Note: the PDK is modified. The flow below ran on IHP SG13G2 with a modified .lib file, in which the cells' delays, pin capacitances and power were randomly rescaled. The results are therefore not those of the original IHP SG13G2. The other PDK files (.lef, .gds, wire RC) are unchanged.

$ cat config.mk
export PLATFORM = ihp-sg13g2
export DESIGN_NAME = ps2_scancode_fifo
export DESIGN_NICKNAME = d
export VERILOG_FILES = /design/src/rtl/ps2_scancode_fifo.sv
export SDC_FILE = /design/constraint.sdc
export NUM_CORES = 1
export LEC_CHECK = 0
export BUFFER_PORTS_ARGS = -buffer_cell sg13g2_buf_4
export CORE_ASPECT_RATIO = 0.8
export CORE_UTILIZATION = 35
export CTS_BUF_LIST = sg13g2_buf_8
export CTS_CLUSTER_DIAMETER = 150
export CTS_CLUSTER_SIZE = 4
export DETAILED_ROUTE_END_ITERATION = 12
export GPL_TIMING_DRIVEN = 0
export LIB_FILES = /design/modified/sg13g2_stdcell_typ_1p20V_25C.lib
export PLACE_DENSITY_LB_ADDON = 0.2
export SLEW_MARGIN = 20
export SYNTH_ARGS = -nofsm -noshare
export SYNTH_HDL_FRONTEND = slang
export SYNTH_SLANG_ARGS = --single-unit
export TNS_END_PERCENT = 1
$ cat constraint.sdc
create_clock -name clk -period 2.6 [get_ports clk]
set_input_delay 0 -clock clk [delete_from_list [all_inputs] [get_ports clk]]
set_output_delay 0 -clock clk [all_outputs]
set_load 0.05 [all_outputs]
$ cat src/rtl/ps2_scancode_fifo.sv
// ps2_scancode_fifo: PS/2 frame receiver with E0/F0 folding into a FWFT event FIFO.
// Define PS2_SCANCODE_FIFO_FILTER_EN to add an 8-sample glitch filter on ps2_clk.
module ps2_scancode_fifo #(
  parameter int FIFO_DEPTH     = 8,
  parameter int TIMEOUT_CYCLES = 5000
) (
  input  logic                        clk,
  input  logic                        reset,
  input  logic                        ps2_clk,
  input  logic                        ps2_dat,
  input  logic                        rd_en,
  input  logic                        clear_err,
  output logic [15:0]                 rd_data,
  output logic                        empty,
  output logic                        full,
  output logic [$clog2(FIFO_DEPTH):0] count,
  output logic                        overflow,
  output logic                        frame_err
);
  localparam int AW = $clog2(FIFO_DEPTH);
  localparam int CW = AW + 1;
  localparam int TW = $clog2(TIMEOUT_CYCLES + 1);
  typedef enum logic [1:0] {IDLE, DATA, PARITY, STOP} state_t;
  state_t state, state_nx;
  logic [1:0] c_q, d_q;
  logic fall, dat;
  logic [7:0] shreg;
  logic [2:0] bit_cnt;
  logic par, tmo, stop_edge, good, frame_bad, push_req, push, pop, ovf_set;
  logic ext_pend, brk_pend;
  logic [TW-1:0] tmo_cnt;
  logic [9:0] mem [FIFO_DEPTH];
  logic [AW-1:0] wr_ptr, rd_ptr;
  always_ff @(posedge clk) begin
    c_q <= reset ? 2'b11 : {c_q[0], ps2_clk};
    d_q <= reset ? 2'b11 : {d_q[0], ps2_dat};
  end
  assign dat = d_q[1];
`ifdef PS2_SCANCODE_FIFO_FILTER_EN
  // Level only follows the synchronised clock after 8 agreeing samples.
  logic [2:0] flt_cnt;
  logic flt, flt_d;
  always_ff @(posedge clk) begin
    if (reset) begin
      flt     <= 1'b1;
      flt_d   <= 1'b1;
      flt_cnt <= '0;
    end else begin
      flt_d   <= flt;
      flt     <= (c_q[1] != flt && flt_cnt == 3'd7) ? c_q[1] : flt;
      flt_cnt <= (c_q[1] == flt || flt_cnt == 3'd7) ? 3'd0 : flt_cnt + 3'd1;
    end
  end
  assign fall = flt_d & ~flt;
`else
  logic c_d;
  always_ff @(posedge clk) c_d <= reset ? 1'b1 : c_q[1];
  assign fall = c_d & ~c_q[1];
`endif
  assign tmo = (state != IDLE) && (tmo_cnt >= TW'(TIMEOUT_CYCLES));
  always_ff @(posedge clk) state <= reset ? IDLE : state_nx;
  always_comb begin
    state_nx = state;
    if (tmo)
      state_nx = IDLE;
    else if (fall)
      case (state)
        IDLE:    state_nx = dat ? IDLE : DATA;
        DATA:    state_nx = (bit_cnt == 3'd7) ? PARITY : DATA;
        PARITY:  state_nx = STOP;
        default: state_nx = IDLE;
      endcase
  end
  always_comb begin
    stop_edge = fall && state == STOP && !tmo;
    good      = stop_edge && dat && ^{par, shreg};
    frame_bad = tmo || (fall && state == IDLE && dat) || (stop_edge && !good);
    push_req  = good && shreg != 8'hE0 && shreg != 8'hF0;
  end
  always_ff @(posedge clk) begin
    if (reset) begin
      shreg   <= '0;
      bit_cnt <= '0;
      par     <= 1'b0;
      tmo_cnt <= '0;
    end else begin
      tmo_cnt <= (fall || state == IDLE) ? '0 : tmo ? tmo_cnt : tmo_cnt + TW'(1);
      bit_cnt <= (state == IDLE) ? 3'd0 : (fall && state == DATA) ? bit_cnt + 3'd1 : bit_cnt;
      shreg   <= (fall && state == DATA) ? {dat, shreg[7:1]} : shreg;
      par     <= (fall && state == PARITY) ? dat : par;
    end
  end
  always_ff @(posedge clk) begin
    if (reset) begin
      ext_pend <= 1'b0;
      brk_pend <= 1'b0;
    end else begin
      ext_pend <= (frame_bad || push_req) ? 1'b0 : (good && shreg == 8'hE0) ? 1'b1 : ext_pend;
      brk_pend <= (frame_bad || push_req) ? 1'b0 : (good && shreg == 8'hF0) ? 1'b1 : brk_pend;
    end
  end
  assign empty   = count == '0;
  assign full    = count == CW'(FIFO_DEPTH);
  assign pop     = rd_en && !empty;
  assign push    = push_req && (!full || pop);
  assign ovf_set = push_req && full && !pop;
  assign rd_data = empty ? 16'h0000 : {1'b1, 5'b0, mem[rd_ptr]};
  always_ff @(posedge clk) if (push) mem[wr_ptr] <= {ext_pend, brk_pend, shreg};
  always_ff @(posedge clk) begin
    if (reset) begin
      wr_ptr    <= '0;
      rd_ptr    <= '0;
      count     <= '0;
      overflow  <= 1'b0;
      frame_err <= 1'b0;
    end else begin
      wr_ptr    <= push ? wr_ptr + AW'(1) : wr_ptr;
      rd_ptr    <= pop ? rd_ptr + AW'(1) : rd_ptr;
      count     <= count + CW'(push) - CW'(pop);
      overflow  <= ovf_set | (overflow & ~clear_err);
      frame_err <= frame_bad | (frame_err & ~clear_err);
    end
  end
endmodule

$ cat ihp-sg13g2_excerpts/config.mk
# Some lines of ihp-sg13g2/config.mk
# A value set with ?= is a default, which the design's own settings replace.
export DONT_USE_CELLS += \
sg13g2_lgcp_1 \
sg13g2_sighold \
sg13g2_slgcp_1 \
sg13g2_dfrbp_2
export IO_PLACER_V ?= Metal2
export IO_PLACER_H ?= Metal3
export CORE_MARGIN ?= 17.5
export PLACE_DENSITY ?= 0.65
export MIN_ROUTING_LAYER    ?= Metal2
export MAX_ROUTING_LAYER    ?= Metal5
$ cat ihp-sg13g2_excerpts/tech.lef
# Some lines of ihp-sg13g2/lef/sg13g2_tech.lef
LAYER Metal2
  TYPE ROUTING ;
  DIRECTION VERTICAL ;
  PITCH 0.48 ;
  WIDTH 0.20 ;
END Metal2
LAYER Metal3
  TYPE ROUTING ;
  DIRECTION HORIZONTAL ;
  PITCH 0.42 ;
  WIDTH 0.20 ;
END Metal3
LAYER Metal4
  TYPE ROUTING ;
  DIRECTION VERTICAL ;
  PITCH 0.48 ;
  WIDTH 0.20 ;
END Metal4
LAYER Metal5
  TYPE ROUTING ;
  DIRECTION HORIZONTAL ;
  PITCH 0.42 ;
  WIDTH 0.20 ;
END Metal5
# Some lines of ihp-sg13g2/lef/sg13g2_stdcell.lef
SITE CoreSite
  CLASS CORE ;
  SIZE 0.48 BY 3.78 ;
END CoreSite
$ cat ihp-sg13g2_excerpts/setRC.tcl
# Some lines of ihp-sg13g2/setRC.tcl
# kohm/um and pF/um, for estimates until the routed wires are extracted.
set_layer_rc -layer Metal2 -resistance 2.53519E-03 -capacitance 1.69121E-04
set_layer_rc -layer Metal3 -resistance 1.54329E-03 -capacitance 1.82832E-04
set_layer_rc -layer Metal4 -resistance 6.31424E-04 -capacitance 1.66454E-04
set_layer_rc -layer Metal5 -resistance 6.84051E-04 -capacitance 8.57431E-05
set_wire_rc -signal -resistance 2.07259E-03 -capacitance 1.73072E-04
set_wire_rc -clock -resistance 2.48603E-03 -capacitance 1.44812E-04
$ cat ihp-sg13g2_excerpts/modified/cells.lib
/* modified .lib: these are not the original PDK's values */
/* Excerpt of the modified library that the flow read. It holds, for a selection of cell families,
   the type with the most instances after synthesis (run 1). Some cells of the worst setup path
   after synthesis (run 1) are included. Some of that path's arcs have their delay table, with only
   the index points near the path's slews and loads. Where several tables fit an arc's edges, the
   slowest sets its delay; tables that set no delay on this path are left out. The other tables are
   samples, cut to their first index points. Everything else is left out. */
/* /design/modified/sg13g2_stdcell_typ_1p20V_25C.lib (modified) */
library (sg13g2_stdcell_typ_1p20V_25C) {
  delay_model : table_lookup;
  capacitive_load_unit (1,pf);
  leakage_power_unit : "1pW";
  time_unit : "1ns";
  voltage_unit : "1V";
  nom_voltage : 1.2;
  power_lut_template (POWER_7x7ds1) {
    variable_1 : input_transition_time;
    variable_2 : total_output_net_capacitance;
  }
  lu_table_template (TIMING_DELAY_7x7ds1) {
    variable_1 : input_net_transition;
    variable_2 : total_output_net_capacitance;
  }
  power_lut_template (passive_POWER_7x1ds1) {
    variable_1 : input_transition_time;
  }
  cell (sg13g2_a21oi_1) {
    area : 9.072;
    cell_leakage_power : 122.49;
    pin (Y) {
      direction : "output";
      function : "!((A1*A2)+B1)";
      timing () {
        related_pin : "A1";
        timing_sense : negative_unate;
        timing_type : combinational;
        cell_rise (TIMING_DELAY_7x7ds1) {
          index_1 ("0.0186, 0.0966");
          index_2 ("0.001, 0.0234, 0.039");
          values ( \
            "0.0370591, 0.141175, 0.212301", \
            "0.0573918, 0.166818, 0.238279" \
          );
        }
      }
    }
    pin (A1) {
      direction : "input";
      capacitance : 0.00310434;
      rise_capacitance : 0.0030755;
      fall_capacitance : 0.00313318;
    }
    pin (A2) {
      direction : "input";
      capacitance : 0.00314097;
      rise_capacitance : 0.00318869;
      fall_capacitance : 0.00309325;
    }
    pin (B1) {
      direction : "input";
      capacitance : 0.00296464;
      rise_capacitance : 0.00303726;
      fall_capacitance : 0.00289202;
    }
  }
  cell (sg13g2_and2_1) {
    area : 9.072;
    cell_leakage_power : 125.225;
    pin (X) {
      direction : "output";
      function : "(A*B)";
      timing () {
        related_pin : "A";
        timing_sense : positive_unate;
        timing_type : combinational;
        cell_rise (TIMING_DELAY_7x7ds1) {
          index_1 ("0.0186, 0.0966");
          index_2 ("0.001, 0.0234");
          values ( \
            "0.078231, 0.159397", \
            "0.116215, 0.198529" \
          );
        }
      }
    }
    pin (A) {
      direction : "input";
      capacitance : 0.0033816;
      rise_capacitance : 0.00338401;
      fall_capacitance : 0.00337918;
    }
    pin (B) {
      direction : "input";
      capacitance : 0.00337304;
      rise_capacitance : 0.00344403;
      fall_capacitance : 0.00330204;
    }
  }
  cell (sg13g2_buf_1) {
    area : 7.2576;
    cell_leakage_power : 87.1504;
    pin (X) {
      direction : "output";
      function : "A";
    }
    pin (A) {
      direction : "input";
      capacitance : 0.00332718;
      rise_capacitance : 0.00337031;
      fall_capacitance : 0.00328405;
    }
  }
  cell (sg13g2_buf_8) {
    area : 23.5872;
    pin (X) {
      direction : "output";
      function : "A";
      timing () {
        related_pin : "A";
        timing_sense : positive_unate;
        timing_type : combinational;
        cell_rise (TIMING_DELAY_7x7ds1) {
          index_1 ("0.0186, 0.0966, 0.174");
          index_2 ("0.001, 0.1872");
          values ( \
            "0.0631336, 0.145443", \
            "0.105857, 0.189495", \
            "0.133652, 0.219509" \
          );
        }
      }
    }
    pin (A) {
      direction : "input";
      capacitance : 0.0125917;
      rise_capacitance : 0.012802;
      fall_capacitance : 0.0123814;
    }
  }
  cell (sg13g2_dfrbpq_1) {
    area : 48.9888;
    cell_leakage_power : 495.201;
    pin (Q) {
      direction : "output";
      function : "IQ";
      timing () {
        related_pin : "CLK";
        timing_sense : non_unate;
        timing_type : rising_edge;
        cell_rise (TIMING_DELAY_7x7ds1) {
          index_1 ("0.0186, 0.0966, 0.174");
          index_2 ("0.001, 0.0234");
          values ( \
            "0.217274, 0.307963", \
            "0.269497, 0.360986", \
            "0.305177, 0.396498" \
          );
        }
      }
    }
    pin (CLK) {
      direction : "input";
      capacitance : 0.00371137;
      rise_capacitance : 0.00397893;
      fall_capacitance : 0.00339922;
      internal_power () {
        rise_power (passive_POWER_7x1ds1) {
          index_1 ("0.0186, 0.0966, 0.174");
          values ( \
            "0.00916884, 0.00884821, 0.00887013" \
          );
        }
      }
    }
    pin (D) {
      direction : "input";
      capacitance : 0.00190229;
      rise_capacitance : 0.00188877;
      fall_capacitance : 0.00191582;
    }
    pin (RESET_B) {
      direction : "input";
      capacitance : 0.00681612;
      rise_capacitance : 0.00682943;
      fall_capacitance : 0.00680503;
    }
    ff (IQ,IQN) {
      clear : "RESET_B'";
      clocked_on : "CLK";
      next_state : "D";
    }
  }
  cell (sg13g2_inv_1) {
    area : 5.4432;
    cell_leakage_power : 53.5527;
    pin (Y) {
      direction : "output";
      function : "!(A)";
      timing () {
        related_pin : "A";
        timing_sense : negative_unate;
        timing_type : combinational;
        cell_rise (TIMING_DELAY_7x7ds1) {
          index_1 ("0.0186, 0.0966");
          index_2 ("0.001, 0.0234");
          values ( \
            "0.0226212, 0.0933866", \
            "0.0438167, 0.140117" \
          );
        }
      }
    }
    pin (A) {
      direction : "input";
      capacitance : 0.00392841;
      rise_capacitance : 0.0039993;
      fall_capacitance : 0.00385752;
    }
  }
  cell (sg13g2_mux2_1) {
    area : 18.144;
    cell_leakage_power : 128.096;
    pin (X) {
      direction : "output";
      function : "(!S*A0)+(S*A1)";
      timing () {
        related_pin : "S";
        timing_sense : negative_unate;
        timing_type : combinational;
        when : "(A0 * !A1)";
        cell_fall (TIMING_DELAY_7x7ds1) {
          index_1 ("0.0186, 0.0966");
          index_2 ("0.001, 0.0234, 0.039");
          values ( \
            "0.16217, 0.23948, 0.281749", \
            "0.201231, 0.278456, 0.320868" \
          );
        }
      }
      internal_power () {
        related_pin : "S";
        rise_power (POWER_7x7ds1) {
          index_1 ("0.0186, 0.0966");
          index_2 ("0.001, 0.0234");
          values ( \
            "0.0102568, 0.0106868", \
            "0.0101535, 0.0105618" \
          );
        }
      }
    }
    pin (A0) {
      direction : "input";
      capacitance : 0.00347569;
      rise_capacitance : 0.00352876;
      fall_capacitance : 0.0034226;
    }
    pin (A1) {
      direction : "input";
      capacitance : 0.00360576;
      rise_capacitance : 0.00365862;
      fall_capacitance : 0.0035529;
    }
    pin (S) {
      direction : "input";
      capacitance : 0.00631289;
      rise_capacitance : 0.00637074;
      fall_capacitance : 0.00625504;
    }
  }
  cell (sg13g2_nand2_1) {
    area : 7.2576;
    cell_leakage_power : 47.9349;
    pin (Y) {
      direction : "output";
      function : "!(A*B)";
      internal_power () {
        related_pin : "B";
        rise_power (POWER_7x7ds1) {
          index_1 ("0.0186, 0.0966, 0.174");
          index_2 ("0.001, 0.0234");
          values ( \
            "0.00168797, 0.00181564", \
            "0.00155596, 0.00169785", \
            "0.00165664, 0.00164448" \
          );
        }
      }
    }
    pin (A) {
      direction : "input";
      capacitance : 0.0041846;
      rise_capacitance : 0.00424508;
      fall_capacitance : 0.00412412;
    }
    pin (B) {
      direction : "input";
      capacitance : 0.00431827;
      rise_capacitance : 0.00448924;
      fall_capacitance : 0.00414729;
    }
  }
  cell (sg13g2_nand4_1) {
    area : 10.8864;
    pin (Y) {
      direction : "output";
      function : "!(A*B*C*D)";
      timing () {
        related_pin : "D";
        timing_sense : negative_unate;
        timing_type : combinational;
        cell_fall (TIMING_DELAY_7x7ds1) {
          index_1 ("0.174, 0.3294");
          index_2 ("0.001, 0.0234");
          values ( \
            "0.11638, 0.288361", \
            "0.140291, 0.325694" \
          );
        }
      }
    }
    pin (A) {
      direction : "input";
      capacitance : 0.00416299;
      rise_capacitance : 0.00420858;
      fall_capacitance : 0.00411739;
    }
    pin (B) {
      direction : "input";
      capacitance : 0.00436499;
      rise_capacitance : 0.00450512;
      fall_capacitance : 0.00422485;
    }
    pin (C) {
      direction : "input";
      capacitance : 0.00439215;
      rise_capacitance : 0.00455071;
      fall_capacitance : 0.00423359;
    }
    pin (D) {
      direction : "input";
      capacitance : 0.00434904;
      rise_capacitance : 0.00452584;
      fall_capacitance : 0.00417226;
    }
  }
  cell (sg13g2_nor2_1) {
    area : 7.2576;
    cell_leakage_power : 48.0956;
    pin (Y) {
      direction : "output";
      function : "!(A+B)";
    }
    pin (A) {
      direction : "input";
      capacitance : 0.00398329;
      rise_capacitance : 0.00394596;
      fall_capacitance : 0.00402063;
    }
    pin (B) {
      direction : "input";
      capacitance : 0.00382397;
      rise_capacitance : 0.00392053;
      fall_capacitance : 0.0037274;
    }
  }
  cell (sg13g2_nor4_2) {
    area : 21.7728;
    pin (Y) {
      direction : "output";
      function : "!(A+B+C+D)";
      timing () {
        related_pin : "D";
        timing_sense : negative_unate;
        timing_type : combinational;
        cell_rise (TIMING_DELAY_7x7ds1) {
          index_1 ("0.0966, 0.174, 0.3294, 0.6408");
          index_2 ("0.001, 0.0468, 0.078");
          values ( \
            "0.081345, 0.343599, 0.517899", \
            "0.0981454, 0.369266, 0.543396", \
            "0.121644, 0.423367, 0.598531", \
            "0.156135, 0.520093, 0.708128" \
          );
        }
      }
    }
    pin (A) {
      direction : "input";
      capacitance : 0.00754413;
      rise_capacitance : 0.00745698;
      fall_capacitance : 0.00763127;
    }
    pin (B) {
      direction : "input";
      capacitance : 0.00748948;
      rise_capacitance : 0.00746675;
      fall_capacitance : 0.0075122;
    }
    pin (C) {
      direction : "input";
      capacitance : 0.0074304;
      rise_capacitance : 0.0074672;
      fall_capacitance : 0.0073936;
    }
    pin (D) {
      direction : "input";
      capacitance : 0.0072495;
      rise_capacitance : 0.00749147;
      fall_capacitance : 0.00700753;
    }
  }
  cell (sg13g2_o21ai_1) {
    area : 9.072;
    cell_leakage_power : 84.8488;
    pin (Y) {
      direction : "output";
      function : "!((A1+A2)*B1)";
      timing () {
        related_pin : "A1";
        timing_sense : negative_unate;
        timing_type : combinational;
        cell_rise (TIMING_DELAY_7x7ds1) {
          index_1 ("0.0186, 0.0966");
          index_2 ("0.001, 0.0234, 0.039");
          values ( \
            "0.0915729, 0.306369, 0.453448", \
            "0.130627, 0.350764, 0.498231" \
          );
        }
      }
    }
    pin (A1) {
      direction : "input";
      capacitance : 0.0043493;
      rise_capacitance : 0.00446879;
      fall_capacitance : 0.00422981;
    }
    pin (A2) {
      direction : "input";
      capacitance : 0.00430937;
      rise_capacitance : 0.00455053;
      fall_capacitance : 0.00406822;
    }
    pin (B1) {
      direction : "input";
      capacitance : 0.00414042;
      rise_capacitance : 0.00425651;
      fall_capacitance : 0.00402434;
    }
  }
  cell (sg13g2_or2_1) {
    area : 9.072;
    cell_leakage_power : 106.852;
    pin (X) {
      direction : "output";
      function : "(A+B)";
      timing () {
        related_pin : "A";
        timing_sense : positive_unate;
        timing_type : combinational;
        cell_rise (TIMING_DELAY_7x7ds1) {
          index_1 ("0.0186, 0.0966, 0.174");
          index_2 ("0.001, 0.0234");
          values ( \
            "0.045657, 0.0990962", \
            "0.0757596, 0.129623", \
            "0.0951726, 0.14974" \
          );
        }
      }
    }
    pin (A) {
      direction : "input";
      capacitance : 0.00365375;
      rise_capacitance : 0.00363976;
      fall_capacitance : 0.00366772;
    }
    pin (B) {
      direction : "input";
      capacitance : 0.00339974;
      rise_capacitance : 0.00347646;
      fall_capacitance : 0.003323;
    }
  }
  cell (sg13g2_tiehi) {
    area : 7.2576;
    cell_leakage_power : 38.3236;
    pin (L_HI) {
      direction : "output";
      function : "1";
    }
  }
  cell (sg13g2_xnor2_1) {
    area : 14.5152;
    pin (Y) {
      direction : "output";
      function : "!(A^B)";
      timing () {
        related_pin : "A";
        timing_sense : non_unate;
        timing_type : combinational;
        cell_rise (TIMING_DELAY_7x7ds1) {
          index_1 ("0.0966, 0.174");
          index_2 ("0.0234, 0.039, 0.0648");
          values ( \
            "0.229512, 0.324323, 0.480624", \
            "0.258685, 0.354315, 0.510677" \
          );
        }
      }
    }
    pin (A) {
      direction : "input";
      capacitance : 0.00685858;
      rise_capacitance : 0.00689908;
      fall_capacitance : 0.00681809;
    }
    pin (B) {
      direction : "input";
      capacitance : 0.00620774;
      rise_capacitance : 0.00623372;
      fall_capacitance : 0.00618175;
    }
  }
  cell (sg13g2_xor2_1) {
    area : 14.5152;
    cell_leakage_power : 201.451;
    pin (X) {
      direction : "output";
      function : "(A^B)";
    }
    pin (A) {
      direction : "input";
      capacitance : 0.00700923;
      rise_capacitance : 0.00709265;
      fall_capacitance : 0.00692579;
    }
    pin (B) {
      direction : "input";
      capacitance : 0.00626544;
      rise_capacitance : 0.00636446;
      fall_capacitance : 0.00616643;
    }
  }
}
# results with the modified .lib
[The excerpt's cells in the synthesized netlist (run 1)]
Cells by type
  dfrbpq_1: count 129, area of all instances 6319.6 um2
  mux2_1: count 87, area of all instances 1578.5 um2
  nand2_1: count 44, area of all instances 319.3 um2
  nor2_1: count 36, area of all instances 261.3 um2
  buf_1: count 32, area of all instances 232.2 um2
  a21oi_1: count 30, area of all instances 272.2 um2
  inv_1: count 17, area of all instances 92.5 um2
  xor2_1: count 15, area of all instances 217.7 um2
  xnor2_1: count 14, area of all instances 203.2 um2
  nand4_1: count 8, area of all instances 87.1 um2
  or2_1: count 7, area of all instances 63.5 um2
  and2_1: count 4, area of all instances 36.3 um2
  buf_8: count 2, area of all instances 47.2 um2
  nor4_2: count 2, area of all instances 43.5 um2
  o21ai_1: count 2, area of all instances 18.1 um2
  tiehi: count 1, area of all instances 7.3 um2
  types not in the excerpt (17): count 85, area of all instances 1415.2 um2
  total: count 515, area of all instances 11214.8 um2

[Cell delays on the worst setup path before layout (run 1)]
OpenSTA, ideal clock, no wires.
Launch
  path kind: register to register
  clock arrival at the launching flip-flop: 0.0000 ns
Arcs
  dfrbpq_1: arc CLK to Q, transitions rise to rise, input slew 0.0000 ns, fanout 4, output load 0.0177 pF, cell delay 0.2723 ns
  xnor2_1: arc B to Y, transitions rise to rise, input slew 0.1130 ns, fanout 1, output load 0.0062 pF, cell delay 0.1269 ns
  xnor2_1: arc B to Y, transitions rise to rise, input slew 0.0995 ns, fanout 2, output load 0.0126 pF, cell delay 0.1568 ns
  xnor2_1: arc B to Y, transitions rise to rise, input slew 0.1475 ns, fanout 2, output load 0.0114 pF, cell delay 0.1658 ns
  xnor2_1: arc A to Y, transitions rise to rise, input slew 0.1463 ns, fanout 6, output load 0.0239 pF, cell delay 0.2513 ns
  nand4_1: arc D to Y, transitions rise to fall, input slew 0.2397 ns, fanout 2, output load 0.0140 pF, cell delay 0.2297 ns
  nor4_2: arc D to Y, transitions fall to rise, input slew 0.1811 ns, fanout 1, output load 0.0128 pF, cell delay 0.1694 ns
  buf_8: arc A to X, transitions rise to rise, input slew 0.1730 ns, fanout 10, output load 0.0637 pF, cell delay 0.1622 ns
  mux2_1: arc S to X, transitions rise to fall, input slew 0.0571 ns, fanout 1, output load 0.0019 pF, cell delay 0.1846 ns
End of the path
  arrival time: 1.7190 ns
  data required time: 2.4255 ns
  path slack: 0.7065 ns

# results with the modified .lib
==> results of run 1 <==
==> layout make-up <==
cell class	count	area, µm²	share of cell area [%]
plain buffers	44	381	2.70
clock inverters	1	5.44	0.0386
repair buffers	65	775	5.49
multi-input cells	323	4410	31.2
inverters	17	92.5	0.656
tie cells	134	973	6.89
flip-flops and latches	129	6320	44.8
clock buffers	49	1160	8.19
==> logic make-up after synthesis <==
group | count (synthesis)
AOI/OAI and AO/OA | 37
muxes | 107
other | 2
and+or+nand+nor | 150
buffers and inverters | 61
xor gates and xnor gates | 29
DFF | 129
==> Yosys cell counts <==
master / instances / area share, %
and2_1: 4 / 0.32
nand4_1: 8 / 0.78
buf_8: 2 / 0.42
nand3b_1: 2 / 0.23
buf_4: 2 / 0.26
buf_1: 32 / 2.1
buf_2: 8 / 0.65
inv_1: 17 / 0.83
a21oi_1: 30 / 2.4
nand2b_1: 12 / 0.97
a21oi_2: 1 / 0.13
xor2_1: 15 / 1.9
nor2_1: 36 / 2.3
nor3_1: 6 / 0.49
a21o_1: 3 / 0.34
tielo: 1 / 0.065
and4_1: 1 / 0.13
nor4_1: 3 / 0.29
xnor2_1: 14 / 1.8
and3_1: 2 / 0.23
tiehi: 1 / 0.065
nor2b_2: 1 / 0.11
dfrbpq_1: 129 / 56
or2_1: 7 / 0.57
o21ai_1: 2 / 0.16
nor4_2: 2 / 0.39
nand2_1: 44 / 2.8
mux2_1: 87 / 14
mux4_1: 20 / 6.8
nor2b_1: 3 / 0.24
nand3_1: 18 / 1.5
or3_1: 1 / 0.11
a221oi_1: 1 / 0.13
==> timing repair <==
action                                  in CTS  in global routing
hold endpoints to repair                    13                  0
endpoints found under the setup margin      63                 63
hold buffers                                 5                  0
pin swaps                                    0                  5
resized for setup                            7                 12
setup buffers                                0                  4
==> layer usage <==
metal	part of all wire (%)	vias to the layer above	GRT usage, %
Metal1	-	2265	-
Metal2	55	1823	15.3
Metal3	44	23	10.4
Metal4	0.78	0	0.0746
Metal5	0	-	0
==> power groups by stage <==
| stage | sequential [mW] | combinational, mW | clock [mW] |
|---|---|---|---|
| final | 2.30 | 0.522 | 2.42 |
| after global routing | 2.30 | 0.559 | 2.54 |
| after CTS | 2.30 | 0.521 | 2.44 |
| after detailed placement | 2.32 | 0.514 | 0 |
| after global placement | 2.32 | 0.486 | 0 |
| after floorplan | 2.34 | 0.294 | 0 |
==> critical path: cells and delay by family, from the launching register on <==
family                 cells  cell delay (ns)
AOI/OAI and AO/OA          1             0.19
buffers and inverters      5             0.84
DFF                        1             0.30
muxes                      1             0.25
and+or+nand+nor            4             0.65
==> path summary, 6_finish.rpt <==
check	end	slack, ns	cells past startpoint	start
max	mem[4][3]	0.20	11	tmo_cnt[4]
min	c_q[0]	0.23	3	ps2_clk
max reg2reg	mem[4][3]	0.20	11	tmo_cnt[4]
min reg2reg	d_q[1]	0.35	1	d_q[0]
==> state kept, by name (all words and copies together) (netlist names), 2 cells and up, named ones only <==
register and count:
rd_ptr 3, c_q 2, bit_cnt 3, tmo_cnt 13, state 2, wr_ptr 3, shreg 8, count 4
d_q 2, mem 80
==> stage by stage <==
step	std cells	worst slack, ns
after floorplan	647	0.706
after detailed placement	703	-0.151
final	762	0.202
after CTS	758	0.00880
after global placement	671	0.400
after global routing	762	-0.00184
==> flow_summary.ini, run 1 <==
[outcome]
status = finished with violations
violations = max-fanout violations

[global_routing]
globalRouteOverflowTotal = 0
grt_pass1_wl_mm = 32.8
grt_start_max_net_pins = 17
grt_util_all_layers_pct = 6.33
grt_antenna_before_repair = 0
grt_pass1_vias = 4531

[pwr]
seq_power_share_pct = 43.8
power.internal_mw = 4.04
switchingPower_mw = 1.20
p_leak_nw = 774
power_mw = 5.24
p_per_area_mw_per_mm2 = 372
ir_drop_uv = 3510
switching_share_pct = 22.9
power_frac_clock_pct = 46.2
comb_power_share_pct = 10.0

[floorplanning]
tap_cells = 0
die_w_um = 235
rows = 41
fp.dieH_um = 195
ios = 30
core_mm2 = 0.0309
floorplan.initialDensity_pct = 36.2
dieArea_mm2 = 0.0459

[logic_synthesis]
ys_warn_count = 1
synth_comb_area_leader = multiplexers
synth_xor_area_share_pct = 3.75
syn_inst = 515
syn-cell-area_mm2 = 0.0112
muxShareOfSynthArea_pct = 20.9
synth_compound_area_share_pct = 3.19
synth_cell_types = 33
synthSimpleGateAreaFrac_pct = 11.5
syn_area_per_cell_um2 = 21.8
synth_seq_cells = 129
synth-seq-area-share_pct = 56.4

[timing]
drv_fanout = 1
skew_ns = 0.00704
setup_violations = 0
timing.final.crit_share_pct = 92.2
slew_headroom_pct = 73.6
finalCriticalPeriod_ns = 2.40
hold_viol = 0
max_freq_ghz = 0.417
setup_tns_ns = 0
holdWs_ns = 0.232
slew_violations = 0
worst_pin_slew_ns = 0.662

[detailed_routing]
via_per_inst = 5.40
dr.pass1.iters = 4
wl_mm = 21.1
num_vias = 4111
dr.first_iter.drc_count = 245
metal2Wirelength_mm = 11.7
wire_per_inst_um = 27.7
wl_metal4_um = 164
ant_nets = 0
route.metal3.wl_mm = 9.31
drc_errors = 0

[layout]
utilization_pct = 45.6
nNetsFinal = 769
areaGrowthSynthToFinish_pct = 25.8
final_common_cell = tiehi
diodes = 0
final_cell_area_mm2 = 0.0141
fillCellCount = 1788
final_cell_mix = 129 x tiehi, 128 x dfrbpq_1, 87 x mux2_1
drive_gt1_share_pct = 13.1

[cts]
clock_path_buffers = 3
clockRootBuffer = buf_8
clkSinkCount = 129
cts_tree = built
clk_latency_ns = 0.39
cts_max_level = 5
clk_pin_slew_ns = 0.03
cts_buffers = 49

[worst_setup_path]
crit_fanout = 8
arrival_ns = 2.62
critPathLaunchType = register
critPathKind = reg -> reg
slowest_stage = dfrbpq_1
critPathCaptureType = register
critPathRequiredTime_ns = 2.82
slowest_delay_ns = 0.30
path_cells = nor4_1, o21ai_1, nand3_1, buf_4, buf_2, nand4_1, buf_4, nor4_2, buf_8, buf_2, mux2_1

[flow_run]
maxCapViolCount = 0

[placement]
port_buffers = 24
placed_area_mm2 = 0.0128
place_congestion = 0.452
dpl.hpwl_mm = 15.9

[min_path]
min_path_type = in -> reg
Power figures use the tool's default switching activity.
==> inputs of run 2 (changes only) <==
clock period = 2.5 ns   (was 2.6 ns; I/O delays follow)
# results with the modified .lib
==> flow_summary.ini, run 2 (synthesis gave the netlist of run 1 again) <==
[layout]
areaGrowthSynthToFinish_pct = 25.7
regMostFlops = mem
final_common_cell = tiehi
drive_gt1_share_pct = 13.2
diodes = 0
nNetsFinal = 770
final_cell_mix = 129 x tiehi, 127 x dfrbpq_1, 87 x mux2_1
final_cell_area_mm2 = 0.0141
largest_registers = mem x80, tmo_cnt x13, shreg x8
largest_register_ff_count = 80

[timing]
slew_headroom_pct = 74.3
skew_ns = 0.00659
hold_viol = 0
slew_violations = 0
setup_tns_ns = 0
finalCriticalPeriod_ns = 2.34
setup_violations = 0
layout_setup_ws_ns = 0.161
max_freq_ghz = 0.427
timing.final.crit_share_pct = 93.6
worst_pin_slew_ns = 0.644
drv_fanout = 1

[floorplanning]
tap_cells = 0
dieArea_mm2 = 0.0459
die_w_um = 235
rows = 41
floorplan.initialDensity_pct = 36.2
ios = 30
core_mm2 = 0.0309
fp.dieH_um = 195

[detailed_routing]
dr.pass1.iters = 4
via_per_inst = 5.38
drc_errors = 0
ant_nets = 0
dr.first_iter.drc_count = 209
wl_mm = 21.1
num_vias = 4104
wire_per_inst_um = 27.7

[cts]
clkSinkCount = 129
clock_path_buffers = 3
cts_max_level = 5
cts_buffers = 49
clk_latency_ns = 0.39
clockRootBuffer = buf_8
clk_pin_slew_ns = 0.03
cts_tree = built

[min_path]
min_path_type = in -> reg
worstHoldStart = ps2_clk
min_to = c_q[0]
hold_path_depth = 3

[global_routing]
grt_antenna_before_repair = 0
globalRouteOverflowTotal = 0
grt_start_max_net_pins = 17
grt_util_all_layers_pct = 6.33
grt_pass1_wl_mm = 32.8
grt_pass1_vias = 4532

[outcome]
violations = max-fanout violations
status = finished with violations

[placement]
place_ws_ns = -0.251
place_congestion = 0.452
port_buffers = 24
dpl.hpwl_mm = 15.9
placed_area_mm2 = 0.0128

[worst_setup_path]
critPathRequiredTime_ns = 2.72
critPathKind = reg -> reg
worstReg2RegEnd = mem[2][0]
arrival_ns = 2.56
critPathLaunchType = register
critPathCaptureType = register
rr_worst_depth = 9
crit_fanout = 8
rrSetupSlack_ns = 0.16
reg2reg_from = shreg[4]

[pwr]
seq_power_share_pct = 43.8
power_mw = 5.45
ir_drop_uv = 3640
p_per_area_mw_per_mm2 = 387
switchingPower_mw = 1.25
power_frac_clock_pct = 46.3
comb_power_share_pct = 9.9
switching_share_pct = 22.9
p_leak_nw = 774
power.internal_mw = 4.20

[flow_run]
maxCapViolCount = 0
run 2: cell count changes in the layout (fill, tap and decap cells not counted):
cell / delta
nor4_2: +1
buf_4: +2
dfrbpq_2: +1
buf_8: -3
buf_1: +2
nor4_1: -1
dfrbpq_1: -1
run 2: worst max-delay path: stages (launching register included):
cell and delay (ns):
dfrbpq_1 0.32, xnor2_1 0.14, xnor2_1 0.17, xnor2_1 0.18
xnor2_1 0.22, nand4_1 0.28, nor4_2 0.20, buf_8 0.15
buf_2 0.24, mux2_1 0.26
run 2: power groups by stage:
stage               registers (mW)  logic (mW)  clock network (mW)
floorplan                     2.44       0.305                   0
global placement              2.41       0.505                   0
detailed placement            2.41       0.534                   0
CTS                           2.39       0.542                2.54
global route                  2.39       0.581                2.64
finish                        2.39       0.542                2.52
run 2: cell type report:
class / instances / area, µm²
fillers: 1787 / 16900
tie cells: 134 / 973
clock buffers: 49 / 1160
multi-input cells: 323 / 4420
clock inverters: 1 / 5.44
repair buffers: 66 / 748
flip-flops and latches: 129 / 6320
inverters: 17 / 92.5
plain buffers: 44 / 381
run 2: per-stage QoR:
stage	cells	hold slack, ns	utilization, %
3_3_place_gp	671	0.192	40.5
4_1_cts	758	0.207	45.3
6_report	763	0.235	45.6
2_1_floorplan	647	0.119	-
3_5_place_dp	703	0.192	41.2
5_1_grt	763	0.202	45.6
run 2: worst max-delay path by stage:
stage,startpoint,to,slack (ns)
6_report,shreg[4],mem[2][0],0.16
5_1_grt,shreg[5],mem[2][0],-0.01
4_1_cts,tmo_cnt[3],mem[7][9],0.01
3_5_place_dp,tmo_cnt[3],mem[3][8],-0.25
3_3_place_gp,shreg[4],mem[4][6],0.30
2_1_floorplan,shreg[4],mem[2][4],0.61
run 2: what timing repair did:
action                                  4_1_cts  5_1_grt
setup buffers                                 0        5
endpoints found under the setup margin       64       63
hold endpoints to repair                     13        0
cloned                                        0        0
pin swaps                                     1        5
hold buffers                                  5        0
resized for setup                            12        6
run 2: metal layers:
metal   track usage [%]  vias to the layer above  wire length, µm  share of wire (%)
Metal5                0                        -                0                  0
Metal4           0.0746                        0              163               0.77
Metal3             10.4                       21             9240                 44
Metal2             15.3                     1813            11700                 55
Metal1                -                     2270                -                  -
==> inputs of run 3 (changes only) <==
--- a/config.mk
+++ b/config.mk
@@ -11,5 +11,4 @@
 export CTS_BUF_LIST = sg13g2_buf_8
 export CTS_CLUSTER_DIAMETER = 150
-export CTS_CLUSTER_SIZE = 4
 export DETAILED_ROUTE_END_ITERATION = 12
 export GPL_TIMING_DRIVEN = 0
==> constraint.sdc (replaced) <==
create_clock -name clk -period 2.5 [get_ports clk]
set_input_delay 0 -clock clk [delete_from_list [all_inputs] [get_ports clk]]
set_output_delay 0 -clock clk [all_outputs]
set_load 0.1 [all_outputs]
# results with the modified .lib
==> flow_summary.ini, run 3 (synthesis gave the netlist of run 1 again) <==
[min_path]
hold_path_depth = 3
min_to = c_q[0]
min_path_type = in -> reg
worstHoldStart = ps2_clk

[cts]
clkSinkCount = 129
clk_pin_slew_ns = 0.03
cts_max_level = 5
clk_latency_ns = 0.39
clock_path_buffers = 3
clockRootBuffer = buf_8
cts_tree = built
cts_buffers = 49

[floorplanning]
floorplan.initialDensity_pct = 36.2
core_mm2 = 0.0309
die_w_um = 235
ios = 30
tap_cells = 0
rows = 41
fp.dieH_um = 195
dieArea_mm2 = 0.0459

[layout]
areaGrowthSynthToFinish_pct = 25.9
regMostFlops = mem
final_common_cell = tiehi
final_cell_mix = 129 x tiehi, 128 x dfrbpq_1, 87 x mux2_1
diodes = 0
nNetsFinal = 769
drive_gt1_share_pct = 13.3
utilization_pct = 45.6
largest_registers = mem x80, tmo_cnt x13, shreg x8
fillCellCount = 1785
final_cells = 762
regArea_mm2 = 0.00632
largest_register_ff_count = 80
multi_input_area_mm2 = 0.00442

[worst_setup_path]
rrSetupSlack_ns = 0.15
rr_worst_depth = 9
worstReg2RegEnd = mem[2][0]
critPathRequiredTime_ns = 2.72
critPathKind = reg -> reg
cpMostUsedCell = xnor2_1
cpLargestDelayFamily = XOR/XNOR gates
critPathCaptureType = register
slowest_stage = dfrbpq_1
critPathLaunchType = register
arrival_ns = 2.57
slowest_delay_ns = 0.32
worst-path-buf-inv = 2
path_cells = xnor2_1, xnor2_1, xnor2_1, xnor2_1, nand4_1, nor4_2, buf_8, buf_2, mux2_1
crit_fanout = 8
reg2reg_from = shreg[4]

[global_routing]
grt_pass1_wl_mm = 32.8
grt_start_max_net_pins = 17
grt_pass1_vias = 4532
globalRouteOverflowTotal = 0
grt_antenna_before_repair = 0
grt_util_all_layers_pct = 6.33

[placement]
dpl.hpwl_mm = 15.9
dp.cells = 703
place_congestion = 0.452
place_ws_ns = -0.251
port_buffers = 24

[detailed_routing]
maxUsedRoutingLayer = Metal4
wire_per_inst_um = 27.8
dr.first_iter.drc_count = 204
route.metal3.wl_mm = 9.37
wl_mm = 21.2
wl_metal4_um = 98
metal2Wirelength_mm = 11.7
dr.pass1.iters = 4
via_per_inst = 5.44
ant_nets = 0
num_vias = 4147
drc_errors = 0

[pwr]
p_per_area_mw_per_mm2 = 394
p_leak_nw = 774
ir_drop_uv = 3640

[timing]
drv_fanout = 1
setup_violations = 0
finalCriticalPeriod_ns = 2.35
slew_headroom_pct = 76.5
timing.final.crit_share_pct = 93.9
setup_tns_ns = 0
max_freq_ghz = 0.426
skew_ns = 0.00644
slew_violations = 0
layout_setup_ws_ns = 0.152
worst_pin_slew_ns = 0.590
hold_viol = 0
holdWs_ns = 0.234

[outcome]
status = finished with violations
violations = max-fanout violations

[flow_run]
maxCapViolCount = 0
==> run 3: repair_timing <==
action	CTS	global route
setup buffers	0	4
resized for setup	12	10
endpoints found under the setup margin	64	64
hold endpoints to repair	13	0
pin swaps	1	5
hold buffers	5	0
==> run 3: through the flow <==
step	total power, mW	instance area (µm²)
floorplan	2.86	12200
global placement	3.03	12500
detailed placement	3.06	12800
CTS	5.58	14000
global route	5.73	14100
finish	5.56	14100
==> run 3: layer usage <==
metal | vias to the layer above | global-route usage [%]
Metal5 | - | 0
Metal4 | 0 | 0.0746
Metal3 | 16 | 10.4
Metal2 | 1863 | 15.3
Metal1 | 2268 | -
==> run 3: power breakdown <==
group / internal [mW] / switching (mW)
logic: 0.197 / 0.458
clock network: 1.65 / 0.872
registers: 2.36 / 0.0314
==> run 3: layout make-up <==
type                            count  area share [%]
Buffer                             44            2.70
Clock buffer                       49            8.19
Clock inverter                      1          0.0386
Inverter                           17           0.655
Multi-Input combinational cell    323            31.3
Sequential cell                   129            44.8
Tie cell                          134            6.89
Timing Repair Buffer               65            5.46
==> run 3: tightest hold or removal path: cells and delay by family <==
kind          cells  cell delay [ns]
simple gates      1             0.07
buf+inv           2             0.50
==> run 3: worst max path at each step <==
stage,depth (start not counted),from,end
floorplan,8,count[1],mem[5][4]
global placement,8,shreg[4],mem[4][6]
detailed placement,12,tmo_cnt[3],mem[3][8]
CTS,11,tmo_cnt[3],mem[7][9]
global route,9,shreg[5],mem[2][0]
finish,9,shreg[4],mem[2][0]
